File: config.mk
export PLATFORM = ihp-sg13g2
export DESIGN_NAME = if_fetch
export DESIGN_NICKNAME = d
export VERILOG_FILES = /design/src/rtl/if_fetch.sv
export SDC_FILE = /design/constraint.sdc
export NUM_CORES = 1
export LEC_CHECK = 0
export BUFFER_PORTS_ARGS = -buffer_cell sg13g2_buf_2
export CORE_MARGIN = 22
export CORE_UTILIZATION = 61
export DETAILED_ROUTE_END_ITERATION = 16
export GPL_TIMING_DRIVEN = 0
export PLACE_DENSITY = 0.95
export SYNTH_ARGS = -nofsm -noshare
export SYNTH_HDL_FRONTEND = slang
export SYNTH_SLANG_ARGS = --single-unit
export TNS_END_PERCENT = 10
File: constraint.sdc
create_clock -name clk -period 2.5 [get_ports clk]
set_input_delay 0.125 -clock clk [delete_from_list [all_inputs] [get_ports clk]]
set_output_delay 0.125 -clock clk [all_outputs]
set_load 0.05 [all_outputs]
File: src/rtl/if_fetch.sv
// ---------------------------------------------------------------------------
// if_fetch -- instruction fetch unit in front of the decode stage.
//
// Holds the fetch PC and issues in-order word fetches to instruction memory
// over a request/grant + response-valid interface. Returned words go into a
// small FIFO. The head of the FIFO is presented to decode with a valid/ready
// handshake. A jump from execute reloads the PC, empties the FIFO and marks
// every fetch still in flight to be dropped when its response comes back.
//
// Ports
//   clk, rst        clock; synchronous active-high reset
//   jump_en_i       redirect request from execute (priority over all else)
//   jump_addr_i     redirect target, word aligned
//   imem_req_o      fetch request (held with a stable address until granted)
//   imem_addr_o     fetch address (the current PC)
//   imem_gnt_i      request accepted this cycle
//   imem_rvalid_i   in-order response valid
//   imem_rdata_i    response instruction word
//   inst_valid_o    FIFO head valid
//   inst_o          head instruction, NOP (32'h13) when empty
//   inst_addr_o     head instruction address, 0 when empty
//   inst_ready_i    decode accepts the head
// ---------------------------------------------------------------------------
module if_fetch #(
  parameter logic [31:0] RESET_PC = 32'h8000_0000,
  parameter int          DEPTH    = 2
) (
  input  logic        clk,
  input  logic        rst,
  input  logic        jump_en_i,
  input  logic [31:0] jump_addr_i,
  output logic        imem_req_o,
  output logic [31:0] imem_addr_o,
  input  logic        imem_gnt_i,
  input  logic        imem_rvalid_i,
  input  logic [31:0] imem_rdata_i,
  output logic        inst_valid_o,
  output logic [31:0] inst_o,
  output logic [31:0] inst_addr_o,
  input  logic        inst_ready_i
);

  localparam int          AW  = $clog2(DEPTH);
  localparam int          CW  = $clog2(DEPTH + 1);
  localparam logic [31:0] NOP = 32'h0000_0013;

  logic [31:0]   pc_q, pc_d;
  logic [31:0]   rsp_pc_q, rsp_pc_d;
  logic [CW-1:0] inflight_q, inflight_d;
  logic [CW-1:0] discard_q, discard_d;
  logic [CW-1:0] occ_q, occ_d;
  logic [AW-1:0] rd_ptr_q, rd_ptr_d;
  logic [AW-1:0] wr_ptr_q, wr_ptr_d;
  logic [31:0]   word_q [DEPTH];
  logic [31:0]   addr_q [DEPTH];

  logic          pop;
  logic          grant;
  logic          push;
  logic          drop;
  logic [CW:0]   budget_used;

  assign inst_valid_o = (occ_q != '0);
  assign inst_o       = inst_valid_o ? word_q[rd_ptr_q] : NOP;
  assign inst_addr_o  = inst_valid_o ? addr_q[rd_ptr_q] : 32'h0;
  assign pop          = inst_valid_o & inst_ready_i;

  // Every outstanding fetch (discarded ones included) plus every buffered
  // word reserves one FIFO slot. A pop this cycle frees a slot early, which
  // is what allows one instruction per cycle with DEPTH = 2.
  assign budget_used = {1'b0, inflight_q} + {1'b0, occ_q} - {{CW{1'b0}}, pop};
  assign imem_req_o  = !rst && !jump_en_i && (budget_used < (CW+1)'(DEPTH));
  assign imem_addr_o = pc_q;

  assign grant = imem_req_o & imem_gnt_i;
  assign drop  = (discard_q != '0);
  // Responses in a jump cycle are always dropped, stale or not.
  assign push  = imem_rvalid_i & !drop & !jump_en_i;

  always_comb begin
    pc_d       = pc_q;
    rsp_pc_d   = rsp_pc_q;
    inflight_d = inflight_q;
    discard_d  = discard_q;
    occ_d      = occ_q;
    rd_ptr_d   = rd_ptr_q;
    wr_ptr_d   = wr_ptr_q;

    if (jump_en_i) begin
      pc_d       = jump_addr_i;
      rsp_pc_d   = jump_addr_i;
      occ_d      = '0;
      rd_ptr_d   = wr_ptr_q;
      // Everything still outstanding after this cycle belongs to the old path.
      inflight_d = inflight_q - CW'(imem_rvalid_i);
      discard_d  = inflight_q - CW'(imem_rvalid_i);
    end else begin
      if (grant) begin
        pc_d = pc_q + 32'd4;
      end
      inflight_d = inflight_q + CW'(grant) - CW'(imem_rvalid_i);
      if (imem_rvalid_i && drop) begin
        discard_d = discard_q - CW'(1);
      end
      if (push) begin
        rsp_pc_d = rsp_pc_q + 32'd4;
        wr_ptr_d = wr_ptr_q + AW'(1);
      end
      if (pop) begin
        rd_ptr_d = rd_ptr_q + AW'(1);
      end
      occ_d = occ_q + CW'(push) - CW'(pop);
    end
  end

  always_ff @(posedge clk) begin
    if (rst) begin
      pc_q       <= RESET_PC;
      rsp_pc_q   <= RESET_PC;
      inflight_q <= '0;
      discard_q  <= '0;
      occ_q      <= '0;
      rd_ptr_q   <= '0;
      wr_ptr_q   <= '0;
    end else begin
      pc_q       <= pc_d;
      rsp_pc_q   <= rsp_pc_d;
      inflight_q <= inflight_d;
      discard_q  <= discard_d;
      occ_q      <= occ_d;
      rd_ptr_q   <= rd_ptr_d;
      wr_ptr_q   <= wr_ptr_d;
    end
  end

  // Buffer storage needs no reset: occ_q gates every read.
  always_ff @(posedge clk) begin
    if (!rst && push) begin
      word_q[wr_ptr_q] <= imem_rdata_i;
      addr_q[wr_ptr_q] <= rsp_pc_q;
    end
  end

endmodule

File: ihp-sg13g2_excerpts/config.mk
# From ihp-sg13g2/config.mk (excerpt)
# The design's config.mk overrides what is set with ?=.
export DONT_USE_CELLS += \
sg13g2_lgcp_1 \
sg13g2_sighold \
sg13g2_slgcp_1 \
sg13g2_dfrbp_2
export IO_PLACER_V ?= Metal2
export IO_PLACER_H ?= Metal3
export CORE_MARGIN ?= 17.5
export PLACE_DENSITY ?= 0.65
export MIN_ROUTING_LAYER    ?= Metal2
export MAX_ROUTING_LAYER    ?= Metal5
File: ihp-sg13g2_excerpts/tech.lef
# From ihp-sg13g2/lef/sg13g2_tech.lef (excerpt)
LAYER Metal1
  TYPE ROUTING ;
  DIRECTION HORIZONTAL ;
  PITCH 0.42 ;
  WIDTH 0.16 ;
END Metal1
LAYER Metal2
  TYPE ROUTING ;
  DIRECTION VERTICAL ;
  PITCH 0.48 ;
  WIDTH 0.20 ;
END Metal2
LAYER Metal3
  TYPE ROUTING ;
  DIRECTION HORIZONTAL ;
  PITCH 0.42 ;
  WIDTH 0.20 ;
END Metal3
LAYER Metal4
  TYPE ROUTING ;
  DIRECTION VERTICAL ;
  PITCH 0.48 ;
  WIDTH 0.20 ;
END Metal4
LAYER Metal5
  TYPE ROUTING ;
  DIRECTION HORIZONTAL ;
  PITCH 0.42 ;
  WIDTH 0.20 ;
END Metal5
# From ihp-sg13g2/lef/sg13g2_stdcell.lef (excerpt)
SITE CoreSite
  CLASS CORE ;
  SIZE 0.48 BY 3.78 ;
END CoreSite
File: ihp-sg13g2_excerpts/setRC.tcl
# From ihp-sg13g2/setRC.tcl (excerpt)
# Resistance in kohm and capacitance in pF, per um of wire. Final timing uses extracted values instead.
set_layer_rc -layer Metal2 -resistance 2.53519E-03 -capacitance 1.69121E-04
set_layer_rc -layer Metal3 -resistance 1.54329E-03 -capacitance 1.82832E-04
set_layer_rc -layer Metal4 -resistance 6.31424E-04 -capacitance 1.66454E-04
set_layer_rc -layer Metal5 -resistance 6.84051E-04 -capacitance 8.57431E-05
set_wire_rc -signal -resistance 2.07259E-03 -capacitance 1.73072E-04
set_wire_rc -clock -resistance 2.48603E-03 -capacitance 1.44812E-04
File: ihp-sg13g2_excerpts/cells.lib
/* An excerpt, not the whole library; the values are those that the flow read. Cells: for some kinds
   of gate, the type with the most total area after synthesis (run 1). It also covers part of the
   worst setup path after synthesis (run 1). Some of that path's arcs have their delay table, in
   full. Everything else is left out. */
/* ihp-sg13g2/lib/sg13g2_stdcell_typ_1p20V_25C.lib */
library (sg13g2_stdcell_typ_1p20V_25C) {
  delay_model : table_lookup;
  capacitive_load_unit (1,pf);
  leakage_power_unit : "1pW";
  time_unit : "1ns";
  voltage_unit : "1V";
  nom_temperature : 25;
  nom_voltage : 1.2;
  operating_conditions (sg13g2_stdcell_typ_1p20V_25C) {
    process : 1;
    temperature : 25;
    voltage : 1.2;
  }
  lu_table_template (TIMING_DELAY_7x7ds1) {
    variable_1 : input_net_transition;
    variable_2 : total_output_net_capacitance;
  }
  cell (sg13g2_a21oi_1) {
    area : 9.072;
    cell_leakage_power : 114.477;
    pin (Y) {
      direction : "output";
      function : "!((A1*A2)+B1)";
      max_capacitance : 0.3;
    }
    pin (A1) {
      direction : "input";
      capacitance : 0.00301392;
    }
    pin (A2) {
      direction : "input";
      capacitance : 0.00304949;
    }
    pin (B1) {
      direction : "input";
      capacitance : 0.00287829;
    }
  }
  cell (sg13g2_buf_1) {
    area : 7.2576;
    cell_leakage_power : 110.317;
    pin (X) {
      direction : "output";
      function : "A";
      max_capacitance : 0.3;
    }
    pin (A) {
      direction : "input";
      capacitance : 0.00226339;
    }
  }
  cell (sg13g2_buf_2) {
    area : 9.072;
    pin (X) {
      direction : "output";
      function : "A";
      max_capacitance : 0.6;
      timing () {
        related_pin : "A";
        timing_sense : positive_unate;
        timing_type : combinational;
        cell_rise (TIMING_DELAY_7x7ds1) {
          index_1 ("0.0186, 0.0966, 0.174, 0.3294, 0.6408, 1.263, 2.5074");
          index_2 ("0.001, 0.0468, 0.078, 0.1296, 0.216, 0.36, 0.6");
          values ( \
            "0.0560683, 0.126202, 0.169967, 0.241918, 0.362315, 0.562233, 0.895548", \
            "0.0935084, 0.164723, 0.20844, 0.280341, 0.400506, 0.601202, 0.934418", \
            "0.117733, 0.190429, 0.234213, 0.306203, 0.42641, 0.626761, 0.960431", \
            "0.152792, 0.229717, 0.272788, 0.344359, 0.46425, 0.664215, 0.997503", \
            "0.200937, 0.287749, 0.330368, 0.401223, 0.520785, 0.719891, 1.05289", \
            "0.26609, 0.368462, 0.411913, 0.48229, 0.601108, 0.800279, 1.13212", \
            "0.354724, 0.48041, 0.528316, 0.600564, 0.719995, 0.917843, 1.24889" \
          );
        }
      }
    }
    pin (A) {
      direction : "input";
      capacitance : 0.00261926;
    }
  }
  cell (sg13g2_dfrbpq_1) {
    area : 48.9888;
    cell_leakage_power : 510.516;
    pin (Q) {
      direction : "output";
      function : "IQ";
      max_capacitance : 0.3;
    }
    pin (CLK) {
      direction : "input";
      capacitance : 0.00276968;
    }
    pin (D) {
      direction : "input";
      capacitance : 0.00141962;
    }
    pin (RESET_B) {
      direction : "input";
      capacitance : 0.00508666;
    }
    ff (IQ,IQN) {
      clear : "RESET_B'";
      clocked_on : "CLK";
      next_state : "D";
    }
  }
  cell (sg13g2_mux2_1) {
    area : 18.144;
    cell_leakage_power : 246.339;
    pin (X) {
      direction : "output";
      function : "(!S*A0)+(S*A1)";
      max_capacitance : 0.3;
    }
    pin (A0) {
      direction : "input";
      capacitance : 0.00278055;
    }
    pin (A1) {
      direction : "input";
      capacitance : 0.00288461;
    }
    pin (S) {
      direction : "input";
      capacitance : 0.00505031;
    }
  }
  cell (sg13g2_nand2_1) {
    area : 7.2576;
    cell_leakage_power : 81.2456;
    pin (Y) {
      direction : "output";
      function : "!(A*B)";
      max_capacitance : 0.3;
    }
    pin (A) {
      direction : "input";
      capacitance : 0.00288593;
    }
    pin (B) {
      direction : "input";
      capacitance : 0.00297812;
    }
  }
  cell (sg13g2_nand3_1) {
    area : 9.072;
    pin (Y) {
      direction : "output";
      function : "!(A*B*C)";
      max_capacitance : 0.3;
      timing () {
        related_pin : "C";
        timing_sense : negative_unate;
        timing_type : combinational;
        cell_fall (TIMING_DELAY_7x7ds1) {
          index_1 ("0.0186, 0.0966, 0.174, 0.3294, 0.6408, 1.263, 2.5074");
          index_2 ("0.001, 0.0234, 0.039, 0.0648, 0.108, 0.18, 0.3");
          values ( \
            "0.0571511, 0.192513, 0.285443, 0.439264, 0.696317, 1.12471, 1.839", \
            "0.0828929, 0.223763, 0.317191, 0.471129, 0.728545, 1.15743, 1.87152", \
            "0.099889, 0.250183, 0.344842, 0.499122, 0.756678, 1.18554, 1.8998", \
            "0.123249, 0.295429, 0.395541, 0.55316, 0.811579, 1.24064, 1.95658", \
            "0.153729, 0.37037, 0.482429, 0.65214, 0.919915, 1.35218, 2.06685", \
            "0.191117, 0.4857, 0.621321, 0.817591, 1.11162, 1.56554, 2.29138", \
            "0.248953, 0.650458, 0.832689, 1.07665, 1.42319, 1.93123, 2.70611" \
          );
        }
      }
    }
    pin (A) {
      direction : "input";
      capacitance : 0.00287977;
    }
    pin (B) {
      direction : "input";
      capacitance : 0.00300949;
    }
    pin (C) {
      direction : "input";
      capacitance : 0.00297917;
    }
  }
}
# [Word-level counts from Yosys, hierarchy flattened]
# Memories as Yosys holds them, arrays and structs flattened. A register that Yosys moved wholly into a read port is not among the register bits.
# Cells that the tools add are included.
[word_totals] register_bits=72 mem_bits_rw=128 input_bits=70 memories=2
[mem_list] memory="addr_q" words=2 word_bits=32 rd=1 rd_clocked_by_memory_dff=1 write_ports=1 line="55" source="logic [31:0] addr_q [DEPTH];"
[mem_list] memory="word_q" words=2 word_bits=32 rd=1 rd_clocked_by_memory_dff=1 write_ports=1 line="54" source="logic [31:0] word_q [DEPTH];"
[classes] add_sub_neg=12 n_lt_le_gt_ge=1 mux=17 bitwise=5 n_reduce_logical=15
[ops] op="32-bit 2-to-1 mux" n=6
[ops] op="32-bit by 3-bit adder with 32-bit output, second input constant" n=2
[ops] op="2-bit nonzero test" n=6
[ops] op="1-bit 2-to-1 mux" n=8
[ops] op="2-bit 2-to-1 mux" n=3
[ops] op="2-bit by 1-bit subtractor with 2-bit output" n=3
[ops] op="2-bit by 1-bit adder with 2-bit output" n=2
[ops] op="1-bit bitwise AND" n=4
[ops] op="1-bit logical AND" n=4
[ops] op="2-bit by 2-bit adder with 3-bit output" n=1
[ops] op="1-bit logical NOT" n=3
[ops] op="3-bit by 2-bit less-than comparator with 1-bit output, second input constant" n=1
[ops] op="3-bit by 1-bit subtractor with 3-bit output" n=1
[ops] op="1-bit adder, second input constant" n=2
[ops] op="2-bit AND reduction" n=1
[ops] op="2-bit OR reduction" n=1
[ops] op="2-bit by 1-bit subtractor with 2-bit output, second input constant" n=1
[ops] op="1-bit inverter" n=1

# [Logic depth before layout (Yosys ltp)]
# Gate-level depths: netlist (run 1).
[depth] depth_word=9 ltp_mapped=9 ltp_nobuf=6

# [Worst setup path before layout (run 1)]
# Ideal clock, no wire load.
[synth_path] path_kind="register to register" start="reg pc_q[19] (netlist: imem_addr_o[19])" end="reg pc_q[30] (netlist: imem_addr_o[30])" t_arrival_ps=1372 required_time_ps=2372 path_slack_ps=1000 path_stages_with_launch=9 synth_period_minus_slack_ps=1500 cell_sequence="dfrbpq_1 buf_2 and4_1 buf_1 nand3_1 nor3_1 nand4_1 xor2_1 o21ai_1"
[synth_between] elab_chain_cells=3
[synth_rtl] element="from (decl)" line="47" source="logic [31:0] pc_q, pc_d;"
[synth_rtl] element="from (signal assigned)" line="126" source="pc_q <= pc_d;"
[synth_rtl] element="32-bit by 3-bit adder with 32-bit output" line="99" source="pc_d = pc_q + 32'd4;"
[synth_rtl] element="32-bit 2-to-1 mux" line="98" source="if (grant) begin"
[synth_rtl] element="32-bit 2-to-1 mux" line="89" source="if (jump_en_i) begin"
# No other way between the ends. The select of a mux whose other input is x is not followed.
# A chain may end at the register's enable or synchronous reset.

# [Worst setup path in the final report (run 1)]
[layout_path] start="in rst" end="mem word_q[1][8]"
[layout_between] elab_chain_cells=4
[layout_rtl] element="from (decl)" line="29" source="input logic rst,"
[layout_rtl] element="1-bit logical NOT" line="138" source="if (!rst && push) begin"
[layout_rtl] element="1-bit logical AND" line="138"
[layout_rtl] element="1-bit 2-to-1 mux" line="138"
[layout_rtl] element="1-bit 2-to-1 mux (not written as such)" line="139" source="word_q[wr_ptr_q] <= imem_rdata_i;"
[layout_rtl] element="to (decl)" line="54"
# No other way between the ends.

# [Use of the excerpt's cells after synthesis (run 1)]
[synth_cells_by_type] lib_cell="dfrbpq_1" n=199 total_area_um2=9748.8
[synth_cells_by_type] lib_cell="mux2_1" n=122 total_area_um2=2213.6
[synth_cells_by_type] lib_cell="a21oi_1" n=126 total_area_um2=1143.1
[synth_cells_by_type] lib_cell="nand2_1" n=109 total_area_um2=791.1
[synth_cells_by_type] lib_cell="buf_1" n=62 total_area_um2=450.0
[synth_cells_by_type] lib_cell="nand3_1" n=29 total_area_um2=263.1
[synth_cells_by_type] lib_cell="buf_2" n=7 total_area_um2=63.5
[synth_cells_by_type] lib_cell="other types (26)" n=320 total_area_um2=3283.8
[synth_cells_by_type] lib_cell="total" n=974 total_area_um2=17956.9

# [Slew, load and delay along the worst setup path after synthesis (run 1)]
# Ideal clock, no wire load.
[synth_path_start] path_kind="register to register" launch_clk_at_ns=0.0000
[synth_arcs] lib_cell="dfrbpq_1" arc="CLK -> Q" edge_in_out="rise -> rise" in_slew_ns=0.0000 output_load_pF=0.0527 arc_delay_ns=0.2938
[synth_arcs] lib_cell="buf_2" arc="A -> X" edge_in_out="rise -> rise" in_slew_ns=0.2204 output_load_pF=0.0228 arc_delay_ns=0.1634
[synth_arcs] lib_cell="and4_1" arc="D -> X" edge_in_out="rise -> rise" in_slew_ns=0.0636 output_load_pF=0.0023 arc_delay_ns=0.1606
[synth_arcs] lib_cell="buf_1" arc="A -> X" edge_in_out="rise -> rise" in_slew_ns=0.0426 output_load_pF=0.0119 arc_delay_ns=0.0920
[synth_arcs] lib_cell="nand3_1" arc="C -> Y" edge_in_out="rise -> fall" in_slew_ns=0.0587 output_load_pF=0.0089 arc_delay_ns=0.1190
[synth_arcs] lib_cell="nor3_1" arc="B -> Y" edge_in_out="fall -> rise" in_slew_ns=0.1348 output_load_pF=0.0094 arc_delay_ns=0.1817
[synth_arcs] lib_cell="nand4_1" arc="C -> Y" edge_in_out="rise -> fall" in_slew_ns=0.1629 output_load_pF=0.0050 arc_delay_ns=0.1545
[synth_arcs] lib_cell="xor2_1" arc="B -> X" edge_in_out="fall -> fall" in_slew_ns=0.1282 output_load_pF=0.0032 arc_delay_ns=0.1269
[synth_arcs] lib_cell="o21ai_1" arc="A2 -> Y" edge_in_out="fall -> rise" in_slew_ns=0.0668 output_load_pF=0.0014 arc_delay_ns=0.0796
[synth_path_end] t_arrival_ns=1.3716 required_time_ns=2.3718 path_slack_ns=1.0002

==> results of run 1 <==
==> layout make-up <==
class / instances / area, µm²
inverters: 18 / 98.0
flip-flops and latches: 199 / 9750
tie cells: 199 / 1440
clock inverters: 7 / 38.1
multi-input cells: 679 / 7450
clock buffers: 49 / 1500
plain buffers: 77 / 657
fillers: 984 / 5450
repair buffers: 274 / 2770
==> flip-flops by register name, summed over array words and instances (netlist names), named ones only <==
name,flops
wr_ptr_q,1
word_q,64
imem_addr_o,31
discard_q,2
rd_ptr_q,1
occ_q,2
addr_q,64
inflight_q,2
rsp_pc_q,31
==> stage by stage <==
stage | instance area, µm² | hold WS, ns | total power [µW] | setup WS (ns)
after floorplan | 19400 | 0.228 | 5940 | 1.00
after CTS | 23700 | 0.0110 | 9210 | 0.424
after global routing | 23700 | 0.0134 | 9530 | 0.237
after detailed placement | 21300 | 0.276 | 6270 | 0.429
after global placement | 20900 | 0.272 | 6180 | 0.921
final | 23700 | 0.0252 | 9290 | 0.430
==> worst max path at each step <==
stage / start / to / slack, ns / depth (start not counted)
2_1_floorplan: imem_addr_o[19]$_SDFFE_PP0P_ / imem_addr_o[30]$_SDFFE_PP0P_ / 1.00 / 8
3_3_place_gp: rst / word_q[1][7]$_DFFE_PP_ / 0.92 / 6
3_5_place_dp: rst / word_q[1][8]$_DFFE_PP_ / 0.43 / 10
4_1_cts: occ_q[1]$_SDFF_PP0_ / inst_addr_o[0] / 0.42 / 9
5_1_grt: occ_q[1]$_SDFF_PP0_ / inst_addr_o[0] / 0.24 / 9
6_report: rst / word_q[1][8]$_DFFE_PP_ / 0.43 / 11
==> power by group through the flow <==
stage | clock, µW | combinational (µW) | sequential, µW
floorplan | 0 | 657 | 5290
global placement | 0 | 903 | 5280
detailed placement | 0 | 960 | 5310
CTS | 2890 | 1040 | 5280
global route | 3040 | 1150 | 5340
finish | 2910 | 1080 | 5300
==> timing repair <==
item | CTS | global route
gates resized for setup | 0 | 0
hold buffers | 53 | 0
endpoints found under the hold margin | 93 | 0
==> worst max-delay path, stage by stage <==
cell           delay, ns
dlygate4sd3_1       0.35
buf_2               0.10
buf_1               0.23
inv_1               0.10
buf_1               0.19
nand4_1             0.09
buf_1               0.17
buf_1               0.26
buf_1               0.20
buf_1               0.26
mux2_1              0.24
==> metal layers <==
metal | track usage [%] | up-vias | wire (µm)
Metal4 | 1.28 | 4 | 3700
Metal5 | 0 | - | 8
Metal2 | 34.1 | 4182 | 23100
Metal1 | - | 4360 | -
Metal3 | 19.4 | 540 | 19600
==> logic make-up after synthesis <==
kind of cell              Yosys count
muxes                             124
DFF                               199
AOI/OAI and AO/OA                 185
buffers and inverters              95
and+or+nand+nor                   324
xor gates and xnor gates           46
other                               1
==> synth_stat cells, types with 3 or more instances <==
master / count
dfrbpq_1: 199
nor2b_1: 10
buf_4: 4
and4_1: 4
a21o_1: 6
xor2_1: 19
nor2_1: 32
nand2b_1: 74
buf_1: 62
buf_8: 3
inv_1: 18
nand4_1: 20
nor3_1: 21
xnor2_1: 27
and3_1: 4
or2_1: 4
o21ai_1: 46
and2_1: 10
buf_2: 7
a21oi_1: 126
mux2_1: 122
a22oi_1: 6
nand2_1: 109
nand3_1: 29
==> placed cells by master (no fill, tap or decap), types with 2 or more instances in the layout <==
cell type / Yosys / routed
nor3_1: 21 / 21
buf_8: 3 / 36
inv_1: 18 / 25
nand4_1: 20 / 20
xor2_1: 19 / 19
tiehi: 1 / 199
nand2_1: 109 / 109
buf_4: 4 / 4
xnor2_1: 27 / 27
and4_1: 4 / 4
nor4_2: 2 / 2
buf_1: 62 / 119
mux2_2: 2 / 2
nor2b_1: 10 / 10
buf_2: 7 / 171
buf_16: 0 / 16
nor3_2: 2 / 2
nor2_1: 32 / 32
and3_1: 4 / 4
nand3_1: 29 / 29
dfrbpq_1: 199 / 199
o21ai_1: 46 / 46
dlygate4sd3_1: 0 / 53
mux2_1: 122 / 122
a21oi_1: 126 / 126
or2_1: 4 / 4
nand2b_1: 74 / 74
a22oi_1: 6 / 6
a21o_1: 6 / 6
and2_1: 10 / 10
==> flow_summary.yaml, run 1 <==
drt:
  vias: 9086
  wirelength_um: 46400
  drtIter0Drc: 575
  remaining_drc_errors: 0
  vias_per_cell: 6.05
  ant_nets: 0
  firstDrtPassIters: 5
  avgRoutedWirePerCell_um: 30.9
yosys:
  synth_comb_area_leader: "simple AND/OR/NAND/NOR gates"
  avgSynthCellArea_um2: 18.4
  synth.top_cell.area_share_pct: 54.3
  synth_xor_xnor_area_share_pct: 3.72
  yosys-top-cells-area: "dfrbpq_1, mux2_1, a21oi_1"
  postSynthCellCount: 974
  synth_top_flop_cell: "dfrbpq_1"
  synth-simple-area-share_pct: 15.6
  ys_seq_elements: 199
  synth_compound_area_share_pct: 9.56
  yosysTopAreaCell: "dfrbpq_1"
  synth_cell_types: 33
  synth-seq-area-share_pct: 54.3
  synth.area.mux_share_pct: 12.5
  yosys_warnings: 1
  syn_area_um2: 18000
layout:
  diodes: 0
  instances_no_fill: 1502
  syn2layout_area_growth_pct: 32.0
  final_util_pct: 81.3
  finalNetCount: 1567
  layout-drive-gt1-share_pct: 15.6
pwr:
  intPower_uw: 7470
  power_density_nw_per_um2: 392
  pwr-share-seq_pct: 57.1
  switching_share_pct: 19.5
  vdd_drop_max_mv: 8.96
  power_switching_uw: 1810
  comb_power_share_pct: 11.6
  p_leak_uw: 0.544
  power_frac_clock_pct: 31.3
timing:
  drv_fanout: 1
  finalClockSkew_ns: 0.00929
  setup_viol: 0
  period_needed_ns: 2.07
  drv_slew: 0
  worst_pin_slew_ns: 0.364
  setup_tns_ns: 0
  hold_viol: 0
  max_freq_mhz: 483
  slew_headroom_pct: 85.5
  finalCritPeriodShare_pct: 82.8
  rsz0062_at_grt: "no"
place:
  hpwlAfterDp_um: 32300
  place_inst: 1393
  portBuffers: 164
  gp_congestion: 0.563
outcome:
  violations: "max-fanout violations"
  status: "finished with violations"
clock_tree:
  cts_sinks: 199
  cts_buffers: 49
  postCtsSetupBuffers: 0
  cts_tree: "built"
  clockRootBuffer: "buf_8"
  htreeDepth: 5
  clk_latency_ns: 0.38
  clkTransAtPathRegs_ns: 0.03
  cts_buffer_depth: 3
critical_path:
  cp.required_ns: 2.75
  reg2reg_to: "word_q[0][5]$_DFFE_PP_"
  crit_path_max_fanout: 8
  start_kind: "input port"
  r2r-start: "discard_q[0]$_SDFFE_PP0P_"
  rrSetupSlack_ns: 0.60
  reg2reg_depth: 10
  endpoint_kind: "flop"
  crit_arrival_ns: 2.32
  crit_type: "input port to flop"
min_path:
  holdCritStartpoint: "jump_addr_i[14]"
  whs_path_depth: 3
  min_delay_worst_endpoint: "rsp_pc_q[14]$_SDFFE_PP0P_"
  hp-class: "input port to flop"
global_routing:
  grt_pass1_vias: 8994
  grt.total_usage_pct: 13.2
  grt_pass1_wl_um: 68000
  antenna_found_initial: 0
  grt_max_degree: 17
  grt.overflow.total: 0
run:
  max_cap_violations: 0
die:
  placeableCoreArea_um2: 29100
  rows: 45
  die_w_um: 216
  die_h_um: 216
  taps: 0
  dieArea_um2: 46500
  ios: 168
  start_util_pct: 61.6
(Power assumes the default switching activity.)
==> run 2: changes to the inputs <==
--- a/config.mk
+++ b/config.mk
@@ -7,10 +7,10 @@
 export LEC_CHECK = 0
 export BUFFER_PORTS_ARGS = -buffer_cell sg13g2_buf_2
 export CORE_MARGIN = 22
-export CORE_UTILIZATION = 61
+export CORE_UTILIZATION = 51
 export DETAILED_ROUTE_END_ITERATION = 16
 export GPL_TIMING_DRIVEN = 0
-export PLACE_DENSITY = 0.95
+export PLACE_DENSITY = 0.88
 export SYNTH_ARGS = -nofsm -noshare
 export SYNTH_HDL_FRONTEND = slang
 export SYNTH_SLANG_ARGS = --single-unit
==> constraint.sdc (replaced) <==
create_clock -name clk -period 1.9 [get_ports clk]
set_input_delay 0.095 -clock clk [delete_from_list [all_inputs] [get_ports clk]]
set_output_delay 0.095 -clock clk [all_outputs]
set_load 0.05 [all_outputs]
==> run 2 against run 1 <==
  * The run still ends with max-fanout violations unresolved
  * Sequential share of layout area decreased by 0.48 points
  * Combinational power increased by 30%
  * Non-clock buffer count rose by 16
  * Final area increased by 1.2%
  * Setup slack got worse by 0.34 ns
  * Largest power group unchanged
  * Routed wire length is 4.3% lower
  * Power increased by 31%
  * Largest cell class unchanged
  * Hold slack worse by 0.0083 ns
  * Sequential cell count stayed put
  * Utilization fell by 12 points
  * Clock-buffer cell count unchanged
==> flow_summary.yaml, run 2 (synthesis results as in run 1) <==
timing:
  finalCritPeriodShare_pct: 95.2
  worst_pin_slew_ns: 0.386
  hold_viol: 0
  setup_tns_ns: 0
  rsz0062_at_grt: "no"
  slew_headroom_pct: 84.6
  drv_slew: 0
  period_needed_ns: 1.81
  max_freq_mhz: 553
  finalClockSkew_ns: 0.00938
  setup_viol: 0
  drv_fanout: 1
global_routing:
  grt.total_usage_pct: 10.9
  grt_pass1_vias: 9023
  grt_max_degree: 17
  grt.overflow.total: 0
  grt_pass1_wl_um: 66900
  antenna_found_initial: 0
die:
  placeableCoreArea_um2: 34700
  rows: 49
  die_h_um: 232
  start_util_pct: 51.8
  die_w_um: 232
  dieArea_um2: 53700
  taps: 0
  ios: 168
drt:
  firstDrtPassIters: 5
  vias_per_cell: 5.74
  ant_nets: 0
  vias: 8712
  drtIter0Drc: 518
  remaining_drc_errors: 0
  avgRoutedWirePerCell_um: 29.3
  wirelength_um: 44500
place:
  portBuffers: 164
  hpwlAfterDp_um: 32700
  place_inst: 1393
  gp_congestion: 0.583
clock_tree:
  htreeDepth: 5
  cts_sinks: 199
  cts_buffers: 49
  cts_tree: "built"
  cts_buffer_depth: 3
  clockRootBuffer: "buf_8"
  clk_latency_ns: 0.38
  clkTransAtPathRegs_ns: 0.03
layout:
  instances_no_fill: 1518
  layout-drive-gt1-share_pct: 16.7
  final_cell_mix: "dfrbpq_1, tiehi, buf_2"
  largestRegisters: "addr_q: 64 flops, word_q: 64 flops"
  regArea_um2: 9750
  nFillCells: 1524
  diodes: 0
  syn2layout_area_growth_pct: 33.6
  finalNetCount: 1583
  multi_input_area_um2: 7460
critical_path:
  crit_arrival_ns: 2.06
  crit_path_max_fanout: 6
  endpoint_kind: "flop"
  r2r-start: "imem_addr_o[14]$_SDFFE_PP0P_"
  cp_slowest_cell: "dlygate4sd3_1"
  cp.required_ns: 2.15
  cpLargestDelayFamily: "simple AND/OR/NAND/NOR gates"
  crit_type: "flop to flop"
  reg2reg_depth: 8
  rrSetupSlack_ns: 0.09
  path_buf_inv: 2
  crit_chain: "and4_1, nand4_1, nor3_2, and2_1, buf_2, a22oi_1, a21oi_1, dlygate4sd3_1"
  start_kind: "flop"
  cpPeakStageDelay_ns: 0.37
  reg2reg_to: "imem_addr_o[21]$_SDFFE_PP0P_"
outcome:
  violations: "max-fanout violations"
  status: "finished with violations"
min_path:
  holdCritStartpoint: "jump_addr_i[5]"
  whs_path_depth: 3
  hp-class: "input port to flop"
  min_delay_worst_endpoint: "rsp_pc_q[5]$_SDFFE_PP0P_"
pwr:
  p_leak_uw: 0.852
  power_density_nw_per_um2: 507
  vdd_drop_max_mv: 6.00
run:
  max_cap_violations: 0
## run 2: cell count changes in the layout (fill, tap and decap cells not counted), moves of 2 or more
cell	previous run	this run
a21oi_1	126	124
buf_4	4	7
buf_2	171	184
dlygate4sd3_1	53	64
buf_1	119	108
a21oi_2	1	3
## run 2: metal layers
metal	global-route usage, %	wire (µm)	vias up
Metal4	0.732	2210	4
Metal5	0	32	-
Metal1	-	-	4378
Metal2	26.6	22400	4017
Metal3	17.3	19900	313
## run 2: final cells by class
type / instances / area share, %
Timing Repair Buffer: 290 / 12.6
Clock inverter: 7 / 0.159
Multi-Input combinational cell: 679 / 31.1
Inverter: 18 / 0.409
Clock buffer: 49 / 6.27
Sequential cell: 199 / 40.6
Buffer: 77 / 2.75
Tie cell: 199 / 6.02
## run 2: worst max-delay path by stage
stage                                      start                            to  cells after the start
floorplan           imem_addr_o[19]$_SDFFE_PP0P_  imem_addr_o[30]$_SDFFE_PP0P_                      8
global placement        rsp_pc_q[8]$_SDFFE_PP0P_     rsp_pc_q[29]$_SDFFE_PP0P_                      7
detailed placement                           rst       addr_q[0][11]$_DFFE_PP_                     10
CTS                          occ_q[1]$_SDFF_PP0_                    inst_o[19]                      9
global route           discard_q[0]$_SDFFE_PP0P_        word_q[1][9]$_DFFE_PP_                      9
finish              imem_addr_o[14]$_SDFFE_PP0P_  imem_addr_o[21]$_SDFFE_PP0P_                      8
## run 2: where the power goes
part | total [µW] | switching [µW] | internal (µW)
logic | 1400 | 719 | 680
registers | 6960 | 297 | 6660
clock network | 3810 | 1290 | 2510
total | 12200 | 2310 | 9850
## run 2: worst min-delay path: stages
cell	delay [ns]
buf_2	0.06
o21ai_1	0.10
a21oi_1	0.06
## run 2: per-stage QoR
step | setup WS (ns) | power [µW] | hold slack (ns) | instance area, µm² | util [%]
finish | 0.0915 | 12200 | 0.0170 | 24000 | 69.2
detailed placement | -0.101 | 8260 | 0.249 | 21300 | 61.4
global route | 0.00525 | 12500 | 0.0193 | 24000 | 69.2
CTS | 0.000358 | 12100 | 0.00639 | 23900 | 68.9
global placement | 0.323 | 8140 | 0.271 | 20900 | 60.2
floorplan | 0.400 | 7820 | 0.198 | 19400 | -
## run 2: what timing repair did
action,in CTS,in global routing
setup buffers,0,5
endpoints found under the setup margin,82,86
hold endpoints to repair,114,0
hold buffers,64,0
pin swaps,0,0
resized for setup,6,16
==> run 3: changes to the inputs <==
--- a/config.mk
+++ b/config.mk
@@ -10,7 +10,7 @@
 export CORE_UTILIZATION = 51
 export DETAILED_ROUTE_END_ITERATION = 16
 export GPL_TIMING_DRIVEN = 0
-export PLACE_DENSITY = 0.88
+export PLACE_DENSITY_LB_ADDON = 0.25
 export SYNTH_ARGS = -nofsm -noshare
 export SYNTH_HDL_FRONTEND = slang
 export SYNTH_SLANG_ARGS = --single-unit
==> run 3 against run 2 <==
  * The flow still finishes with violations (max-fanout violations)
  * Combinational power barely moved
  * Power fell by 0.29%
  * Fmax fell by 2.6%
  * Critical path depth rose by 4
  * Largest power group unchanged
  * Global-route usage fell by 0.55 points
  * Largest cell class unchanged
  * Non-clock buffer count fell by 1
  * Sequential cell count did not move
  * Register-to-register slack improved by 0.05 ns
  * Utilization rose by 0.099 points
  * Routed wire length fell by 5.5%
  * Clock skew rose by 0.0060 ns
  * Sequential power barely moved
==> flow_summary.yaml, run 3 (synthesis results as in run 1) <==
place:
  hpwlAfterDp_um: 31900
  place_inst: 1393
  portBuffers: 164
  gp_congestion: 0.568
clock_tree:
  cts_buffers: 49
  htreeDepth: 5
  clkTransAtPathRegs_ns: 0.03
  clockRootBuffer: "buf_8"
  cts_tree: "built"
  clk_latency_ns: 0.38
  cts_sinks: 199
  cts_buffer_depth: 3
pwr:
  power_density_nw_per_um2: 505
  vdd_drop_max_mv: 6.66
  p_leak_uw: 0.837
  power_uw: 12100
layout:
  finalNetCount: 1582
  final_util_pct: 69.3
  diodes: 0
  layout-drive-gt1-share_pct: 16.9
  largestRegisters: "addr_q: 64 flops, word_q: 64 flops"
  nFillCells: 1590
  instances_no_fill: 1517
  final_cell_mix: "dfrbpq_1, tiehi, buf_2"
  syn2layout_area_growth_pct: 33.7
critical_path:
  r2r-start: "imem_addr_o[13]$_SDFFE_PP0P_"
  critPathMostFrequentCell: "buf_2"
  cp.required_ns: 2.17
  crit_arrival_ns: 2.12
  crit_start: "jump_en_i"
  start_kind: "input port"
  crit_type: "input port to flop"
  cpPeakStageDelay_ns: 0.38
  cp_slowest_cell: "dlygate4sd3_1"
  endpoint_kind: "flop"
  crit_chain: "dlygate4sd3_1, buf_2, buf_1, or2_1, buf_2, nand2b_1, a21oi_2, buf_2, nand4_1, nand3_1, a21oi_1, dlygate4sd3_1"
  crit_path_max_fanout: 8
run:
  max_cap_violations: 0
outcome:
  violations: "max-fanout violations"
  status: "finished with violations"
min_path:
  holdCritStartpoint: "imem_rvalid_i"
  hp-class: "input port to flop"
timing:
  whs_ns: 0.0382
  finalCritPeriodShare_pct: 97.7
  worst_pin_slew_ns: 0.416
  drv_slew: 0
  hold_viol: 0
  drv_fanout: 1
  max_freq_mhz: 539
  finalClockSkew_ns: 0.0154
  slew_headroom_pct: 83.4
  setup_viol: 0
  period_needed_ns: 1.86
global_routing:
  grt_pass1_wl_um: 63700
  grt.total_usage_pct: 10.3
  grt_pass1_vias: 8922
  grt.overflow.total: 0
  antenna_found_initial: 0
  grt_max_degree: 17
drt:
  avgRoutedWirePerCell_um: 27.7
  wl_metal4_um: 1140
  remaining_drc_errors: 0
  vias_per_cell: 5.48
  ant_nets: 0
  wl_metal3_um: 18600
  firstDrtPassIters: 5
  drtIter0Drc: 401
  wirelength_um: 42000
  wl_metal2_um: 22200
  vias: 8319
die:
  start_util_pct: 51.8
  taps: 0
  dieArea_um2: 53700
  rows: 49
  placeableCoreArea_um2: 34700
  ios: 168
  die_w_um: 232
  die_h_um: 232
run 3: changes by cell type in the layout (fill, tap and decap cells not counted):
| cell | delta |
|---|---|
| buf_2 | +3 |
| a21oi_2 | -1 |
| dlygate4sd3_1 | +3 |
| buf_4 | +2 |
| buf_1 | -9 |
| a21oi_1 | +1 |
run 3: worst paths after layout:
check / endpoint / slack [ns] / cells after the start
max: imem_addr_o[21]$_SDFFE_PP0P_ / 0.04 / 12
min: discard_q[0]$_SDFFE_PP0P_ / 0.04 / 4
max reg2reg: imem_addr_o[21]$_SDFFE_PP0P_ / 0.14 / 8
min reg2reg: addr_q[1][20]$_DFFE_PP_ / 0.28 / 2
run 3: what timing repair did:
| item | in CTS | in global routing |
|---|---|---|
| gates resized for setup | 7 | 19 |
| pin swaps | 0 | 2 |
| hold endpoints to repair | 117 | 3 |
| setup buffers | 0 | 1 |
| setup endpoints to repair | 96 | 113 |
| hold buffers | 65 | 2 |
run 3: area by class of cell:
class	count	area [µm²]	share of cell area [%]
multi-input cells	679	7460	31.1
inverters	18	98.0	0.408
repair buffers	289	3060	12.7
plain buffers	77	664	2.76
clock inverters	7	38.1	0.159
clock buffers	49	1500	6.26
tie cells	199	1440	6.01
flip-flops and latches	199	9750	40.6
run 3: report_power, final:
part           switching (µW)  internal [µW]  total [µW]
clock network            1300           2510        3810
logic                     688            683        1370
registers                 282           6660        6940
total                    2270           9850       12100
run 3: stage by stage:
step | TNS (ns) | cell area [µm²] | setup slack, ns
2_1_floorplan | 0 | 19400 | 0.400
3_3_place_gp | 0 | 20900 | 0.233
3_5_place_dp | -10.54 | 21300 | -0.163
4_1_cts | 0 | 23900 | 0.0158
5_1_grt | -0.00607 | 24000 | -0.00607
6_report | 0 | 24000 | 0.0431
run 3: critical path: cells and delay by family:
family          cells  cell delay, ns
buf+inv             6            1.29
simple gates        4            0.46
compound gates      2            0.27
run 3: routing by layer:
metal / vias to the layer above / share of wire, % / GRT usage [%]
Metal1: 4368 / - / -
Metal2: 3771 / 53 / 25.6
Metal3: 180 / 44 / 16.5
Metal4: 0 / 2.7 / 0.163
Metal5: - / 0 / 0
